File: config.mk
export PLATFORM = asap7
export DESIGN_NAME = tetris_input_ctrl
export DESIGN_NICKNAME = d
export VERILOG_FILES = /design/src/rtl/enum_type.sv /design/src/rtl/btn_debounce.sv /design/src/rtl/tetris_input_ctrl.sv
export SDC_FILE = /design/constraint.sdc
export NUM_CORES = 1
export LEC_CHECK = 0
export BUFFER_PORTS_ARGS = -buffer_cell BUFx4_ASAP7_75t_R
export CAP_MARGIN = 25
export CORE_ASPECT_RATIO = 1.75
export CORE_MARGIN = 1.2
export CORE_UTILIZATION = 30
export CORNER = WC
export CTS_CLUSTER_DIAMETER = 20
export DETAILED_ROUTE_END_ITERATION = 12
export GPL_ROUTABILITY_DRIVEN = 0
export PLACE_DENSITY = 0.56
export REMOVE_ABC_BUFFERS = 1
export SKIP_LAST_GASP = 1
export SLEW_MARGIN = 20
export SYNTH_ARGS = -nofsm -noshare
export SYNTH_HDL_FRONTEND = slang
export SYNTH_SLANG_ARGS = --single-unit
export TNS_END_PERCENT = 1
File: constraint.sdc
# times in ps, capacitances in fF
create_clock -name clk -period 754 [get_ports clk]
set_clock_uncertainty 5 [all_clocks]
set_input_delay 188.5 -clock clk [delete_from_list [all_inputs] [get_ports clk]]
set_output_delay 188.5 -clock clk [all_outputs]
set_load 2 [all_outputs]
File: src/rtl/enum_type.sv
`default_nettype none
// enum_type: command and arbiter encodings plus button/pending indices for tetris_input_ctrl.
// Revision: 1.0
package enum_type;

  typedef enum logic [2:0] {
    NONE   = 3'd0,
    LEFT   = 3'd1,
    RIGHT  = 3'd2,
    DOWN   = 3'd3,
    ROTATE = 3'd4,
    DROP   = 3'd5,
    HOLD   = 3'd6
  } state_type;

  typedef enum logic [1:0] {
    ARB_IDLE  = 2'd0,
    ARB_ISSUE = 2'd1,
    ARB_GAP   = 2'd2
  } arb_state_t;

  localparam int unsigned NUM_BTN    = 5;
  localparam int unsigned BTN_LEFT   = 0;
  localparam int unsigned BTN_RIGHT  = 1;
  localparam int unsigned BTN_ROTATE = 2;
  localparam int unsigned BTN_DROP   = 3;
  localparam int unsigned BTN_HOLD   = 4;

  // Pending bits are ordered so that a higher index wins arbitration.
  localparam int unsigned NUM_PEND    = 6;
  localparam int unsigned PEND_DOWN   = 0;
  localparam int unsigned PEND_RIGHT  = 1;
  localparam int unsigned PEND_LEFT   = 2;
  localparam int unsigned PEND_ROTATE = 3;
  localparam int unsigned PEND_DROP   = 4;
  localparam int unsigned PEND_HOLD   = 5;

  function automatic state_type pend_cmd(input int unsigned idx);
    case (idx)
      PEND_HOLD:   pend_cmd = HOLD;
      PEND_DROP:   pend_cmd = DROP;
      PEND_ROTATE: pend_cmd = ROTATE;
      PEND_LEFT:   pend_cmd = LEFT;
      PEND_RIGHT:  pend_cmd = RIGHT;
      PEND_DOWN:   pend_cmd = DOWN;
      default:     pend_cmd = NONE;
    endcase
  endfunction

endpackage
`default_nettype wire

File: src/rtl/btn_debounce.sv
`default_nettype none
// btn_debounce: 2-FF synchroniser plus counter debouncer; press pulses on the edge the level rises.
// Revision: 1.0
module btn_debounce #(
  parameter int unsigned DEB_CYCLES = 1000000
) (
  input  logic clk,
  input  logic reset,
  input  logic raw,
  output logic level,
  output logic press
);

  localparam int unsigned CW = (DEB_CYCLES > 1) ? $clog2(DEB_CYCLES) : 1;
  localparam logic [CW-1:0] CNT_LAST = CW'(DEB_CYCLES - 1);

  logic          sync1;
  logic          sync2;
  logic [CW-1:0] cnt;
  logic          flip;

  assign flip  = (sync2 != level) && (cnt == CNT_LAST);
  assign press = flip && sync2;

  always_ff @(posedge clk) begin
    if (reset) begin
      sync1 <= 1'b0;
      sync2 <= 1'b0;
      level <= 1'b0;
      cnt   <= '0;
    end else begin
      sync1 <= raw;
      sync2 <= sync1;
      if ((sync2 == level) || flip) begin
        cnt <= '0;
      end else begin
        cnt <= cnt + 1'b1;
      end
      if (flip) begin
        level <= sync2;
      end
    end
  end

endmodule
`default_nettype wire

File: src/rtl/tetris_input_ctrl.sv
`default_nettype none
// tetris_input_ctrl: buttons + gravity -> one-cycle commands under a ready handshake.
// Optional macro TETRIS_AUTOREPEAT_EN enables LEFT/RIGHT auto-repeat. Revision: 1.0
module tetris_input_ctrl
  import enum_type::*;
#(
  parameter int unsigned DEB_CYCLES  = 1000000,
  parameter int unsigned DAS_CYCLES  = 20000000,
  parameter int unsigned ARR_CYCLES  = 5000000,
  parameter int unsigned GRAV_CYCLES = 50000000,
  parameter int unsigned GRAV_STEP   = 3000000,
  parameter int unsigned GRAV_MIN    = 5000000
) (
  input  logic            clk,
  input  logic            reset,
  input  logic [4:0]      btn,
  input  logic [3:0]      level,
  input  logic            pause,
  input  logic            ctrl_ready,
  output state_type       ctrl,
  output logic            gravity_tick
);

  logic [NUM_BTN-1:0]  btn_level;
  logic [NUM_BTN-1:0]  btn_press;
  logic                rep_left;
  logic                rep_right;
  logic                unused_sig;

  for (genvar i = 0; i < NUM_BTN; i++) begin : g_btn
    btn_debounce #(.DEB_CYCLES(DEB_CYCLES)) u_deb (
      .clk   (clk),
      .reset (reset),
      .raw   (btn[i]),
      .level (btn_level[i]),
      .press (btn_press[i])
    );
  end

`ifdef TETRIS_AUTOREPEAT_EN
  localparam int unsigned RW = $clog2(DAS_CYCLES + 1);
  logic [1:0] rep_fire;

  // Counter reloads to DAS-ARR after each repeat so later repeats land every ARR cycles.
  for (genvar i = 0; i < 2; i++) begin : g_rep
    logic [RW-1:0] rep_cnt;
    assign rep_fire[i] = btn_level[i] && (rep_cnt == RW'(DAS_CYCLES - 1));
    always_ff @(posedge clk) begin
      if (reset || !btn_level[i]) begin
        rep_cnt <= '0;
      end else if (rep_fire[i]) begin
        rep_cnt <= RW'(DAS_CYCLES - ARR_CYCLES);
      end else begin
        rep_cnt <= rep_cnt + 1'b1;
      end
    end
  end

  assign rep_left   = rep_fire[BTN_LEFT];
  assign rep_right  = rep_fire[BTN_RIGHT];
  assign unused_sig = ^btn_level[NUM_BTN-1:2];
`else
  assign rep_left   = 1'b0;
  assign rep_right  = 1'b0;
  assign unused_sig = ^{btn_level, DAS_CYCLES, ARR_CYCLES};
`endif

  logic [31:0] lvl_step;
  logic [31:0] grav_period;
  logic [31:0] grav_cnt;
  logic        grav_fire;

  // A level*step larger than GRAV_CYCLES would go negative, so it clamps too.
  always_comb begin
    lvl_step = 32'(level) * GRAV_STEP;
    if ((lvl_step > GRAV_CYCLES) || ((GRAV_CYCLES - lvl_step) < GRAV_MIN)) begin
      grav_period = GRAV_MIN;
    end else begin
      grav_period = GRAV_CYCLES - lvl_step;
    end
  end

  assign grav_fire = !pause && (grav_cnt >= (grav_period - 32'd1));

  arb_state_t          arb;
  logic [NUM_PEND-1:0] pend;
  logic [NUM_PEND-1:0] grant;
  logic [NUM_PEND-1:0] evt;
  logic [NUM_PEND-1:0] pend_n;
  state_type           grant_cmd;

  always_comb begin
    grant     = '0;
    grant_cmd = NONE;
    if ((arb == ARB_IDLE) && !pause && ctrl_ready) begin
      for (int i = NUM_PEND - 1; i >= 0; i--) begin
        if (pend[i] && (grant == '0)) begin
          grant[i]  = 1'b1;
          grant_cmd = pend_cmd(i);
        end
      end
    end
  end

  always_comb begin
    evt              = '0;
    evt[PEND_HOLD]   = btn_press[BTN_HOLD];
    evt[PEND_DROP]   = btn_press[BTN_DROP];
    evt[PEND_ROTATE] = btn_press[BTN_ROTATE];
    evt[PEND_LEFT]   = btn_press[BTN_LEFT] || rep_left;
    evt[PEND_RIGHT]  = btn_press[BTN_RIGHT] || rep_right;
    evt[PEND_DOWN]   = grav_fire;
    // Event OR'd after the grant clear, so a same-cycle re-arrival stays pending.
    pend_n = (pend & ~grant) | evt;
    if (pause) begin
      pend_n[PEND_DOWN] = 1'b0;
    end
  end

  always_ff @(posedge clk) begin
    if (reset) begin
      pend <= '0;
    end else begin
      pend <= pend_n;
    end
  end

  always_ff @(posedge clk) begin
    if (reset) begin
      grav_cnt     <= '0;
      gravity_tick <= 1'b0;
    end else begin
      gravity_tick <= grav_fire;
      if (grav_fire || grant[PEND_DOWN] || grant[PEND_DROP]) begin
        grav_cnt <= '0;
      end else if (!pause) begin
        grav_cnt <= grav_cnt + 32'd1;
      end
    end
  end

  always_ff @(posedge clk) begin
    if (reset) begin
      arb  <= ARB_IDLE;
      ctrl <= NONE;
    end else begin
      case (arb)
        ARB_IDLE: begin
          if (grant != '0) begin
            ctrl <= grant_cmd;
            arb  <= ARB_ISSUE;
          end else begin
            ctrl <= NONE;
          end
        end
        ARB_ISSUE: begin
          ctrl <= NONE;
          arb  <= ARB_GAP;
        end
        ARB_GAP: begin
          ctrl <= NONE;
          arb  <= ARB_IDLE;
        end
        default: begin
          ctrl <= NONE;
          arb  <= ARB_IDLE;
        end
      endcase
    end
  end

endmodule
`default_nettype wire

==> results.ini <==
[cells_and_area]
drive_gt1_share_pct = 33.2
num_antenna_cells = 0
layout.nets = 953
area_growth_pct = 11.6
multiInputGateArea_um2 = 67.6
final_area_um2 = 134
nFillCells = 1873
regArea_um2 = 46.4

[setup_path]
slowest_delay_ps = 104
crit_path_max_fanout = 5
critical_path_class = reg2reg
crit_chain = OR5x2 -> OR4x2 -> OR5x2 -> OR4x2 -> OR3x1 -> OR3x1 -> XOR2x2 -> AND2x4
crit_family = simple AND/OR/NAND/NOR gates
r2r_slack_ps = 48
arrival_ps = 792
startpoint_type = flip-flop
cp_num_buf_inv = 0
regToRegStartpoint = g_btn[1].u_deb.cnt[2]$_SDFF_PP0_
reg2reg_depth = 8
worstReg2RegEnd = g_btn[1].u_deb.cnt[19]$_SDFF_PP0_
worst-path-stages = 8
cp.required_ps = 840
crit_slowest_cell = OR5x2
end_kind = flip-flop

[synthesis]
synth.most_common_cell = DFFHQNx1
async_reset_ff_share_pct = 0
ys_seq_elements = 159
yosys_warnings = 1
synthCells = 921
synth_ff_type = DFFHQNx1
synth_cell_types = 38
synth_largest_area_cell = DFFHQNx1
ys_top_cells_by_count = 159 x DFFHQNx1, 104 x AND3x1, 89 x NAND2x1
postSynthAreaPerCell_um2 = 0.131
synth.top_cell.area_share_pct = 38.5
seq_area_frac_synth_pct = 38.5
ys_top_cells_by_area = DFFHQNx1 38%, AND3x1 7.6%, NAND2x1 6.5%
syn_area_um2 = 120

[clock_tree]
path_clk_slew_ps = 19
cts_tree = built
numCtsBuffers = 17
postCtsHoldBufs = 0
cts_setup_buffers = 0
clock_sinks = 159
cts_resized = 0
cts_buffer_depth = 2
root_buffer = BUFx8
insertion_delay_ps = 116
h-tree-depth = 4

[worst_hold_path]
min-delay-start = g_btn[1].u_deb.sync1$_SDFF_PP0_
hold_depth = 1
min_path_type = reg2reg
hold_path_end = g_btn[1].u_deb.sync2$_SDFF_PP0_

[global_routing]
grt_pass1_vias = 7515
grt_usage_pct = 5.13
grt-ovfl-total = 0
grt_start_max_net_pins = 33
grt_pass1_wl_mm = 3.43

[power]
peakVddDrop_mv = 1.81
powerDensity_nw_per_um2 = 3450
leakage_nw = 1750

[place]
dpl_cell_area_um2 = 127
dp_hpwl_mm = 1.56
io_buffers = 16

[sta]
relSlewSlack_pct = 32.6
drv_slew = 0
finalCritPeriodShare_pct = 93.6
worstMarginPinSlew_ps = 216
fmaxAchievable_mhz = 1420
layout_min_cycle_time_ps = 706
setup_viol = 0
hold_viol_final = 0
rsz0062_at_grt = false
fin_setup_tns_ps = 0

[floorplanning]
die_height_um = 28.9
ios = 17
core_um2 = 395
rows = 97
dieWidth_um = 17.5
die_area_um2 = 507
start_util_pct = 30.5

[route]
drt-initial-drc-count = 127
drc = 0
detail_route.vias_per_cell = 6.74
firstDrtPassIters = 4
ant_nets = 0
drt_wl_total_mm = 2.10
wire_per_inst_um = 1.83
vias = 7735

[run]
max-cap-violations = 0

[status]
outcome = finished clean

## flip-flops by register name, indices dropped and copies added, names as in the netlist
signal,count
g_btn.u_deb.sync1,5
gravity_tick,1
ctrl,3
g_btn.u_deb.sync2,5
pend,6
g_btn.u_deb.cnt,100
g_btn.u_deb.level,5
grav_cnt,32
arb,2
## cell families after synthesis
| logic type | Yosys count | synth area share, % |
|---|---|---|
| XOR/XNOR | 54 | 7.20 |
| flip-flops | 159 | 38.5 |
| adder cells (fa/ha/maj) | 3 | 0.327 |
| AO/OA/AOI/OAI | 155 | 15.1 |
| buffers and inverters | 111 | 5.39 |
| AND/OR/NAND/NOR | 439 | 33.5 |
## power by group
part / leakage [nW] / total [mW] / internal, mW / switching, mW
Clock: 159 / 0.240 / 0.158 / 0.0819
Combinational: 1190 / 0.0236 / 0.0105 / 0.0119
Sequential: 402 / 0.200 / 0.199 / 0.00103
## how the worst max path moves through the flow
stage | slack [ps] | to | from
global route | 35 | g_btn[2].u_deb.cnt[19]$_SDFF_PP0_ | g_btn[2].u_deb.cnt[2]$_SDFF_PP0_
global placement | 15 | grav_cnt[14]$_SDFFE_PP0N_ | level[0]
finish | 48 | g_btn[1].u_deb.cnt[19]$_SDFF_PP0_ | g_btn[1].u_deb.cnt[2]$_SDFF_PP0_
detailed placement | 9 | grav_cnt[16]$_SDFFE_PP0N_ | level[0]
CTS | 47 | g_btn[1].u_deb.cnt[19]$_SDFF_PP0_ | g_btn[1].u_deb.cnt[2]$_SDFF_PP0_
floorplan | 31 | grav_cnt[0]$_SDFFE_PP0N_ | level[2]
## routing by layer
layer | GRT usage, % | wire length (µm)
M2 | 10.0 | 794
M3 | 11.8 | 1180
M4 | 1.29 | 77
M5 | 1.55 | 48
M6 | 0 | 0
M7 | 0 | 0
## cell type report
| cell class | instances | share of cell area (%) |
|---|---|---|
| tap | 194 | 4.21 |
| clock buffer | 27 | 5.29 |
| sequential | 159 | 34.5 |
| multi-input combinational | 651 | 50.3 |
| clock inverter | 5 | 0.314 |
| timing repair buffer | 56 | 3.62 |
| inverter | 55 | 1.79 |
## layout by cell type, fill, tap and decap left out, types with 3 or more instances in the layout
cell and count:
AND3x1 104, OA211x2 31, AO22x1 14, AND4x1 20, MAJx2 3, OR5x2 4, OAI21x1 27, INVx1 55
AO21x1 26, AND5x1 3, OR5x1 12, AOI21x1 8, AO32x1 10, BUFx6f 4, NOR2x1 21, NAND2x1 89
BUFx16f 16, OA21x2 25, OA22x2 3, OR4x2 4, BUFx4 16, OR2x4 8, BUFx4f 5, XNOR2x2 19
INVx3 3, OR3x1 62, BUFx2 36, AO211x2 3, DFFHQNx1 159, OR4x1 20, AND2x2 47, XOR2x2 34
OR2x2 39
## stage by stage
step	util, %	total power, mW	worst slack, ps	instances	hold WS (ps)
final	34.1	0.464	48.4	1147	59.2
after global routing	34.1	0.476	34.8	1147	62.2
after CTS	34.1	0.468	47.4	1147	60.3
after detailed placement	32.2	0.230	8.89	1115	67.1
after global placement	32.2	0.230	15.1	1115	67.3
after floorplan	-	0.222	31.1	865	65.2
(Power assumes the default switching activity.)
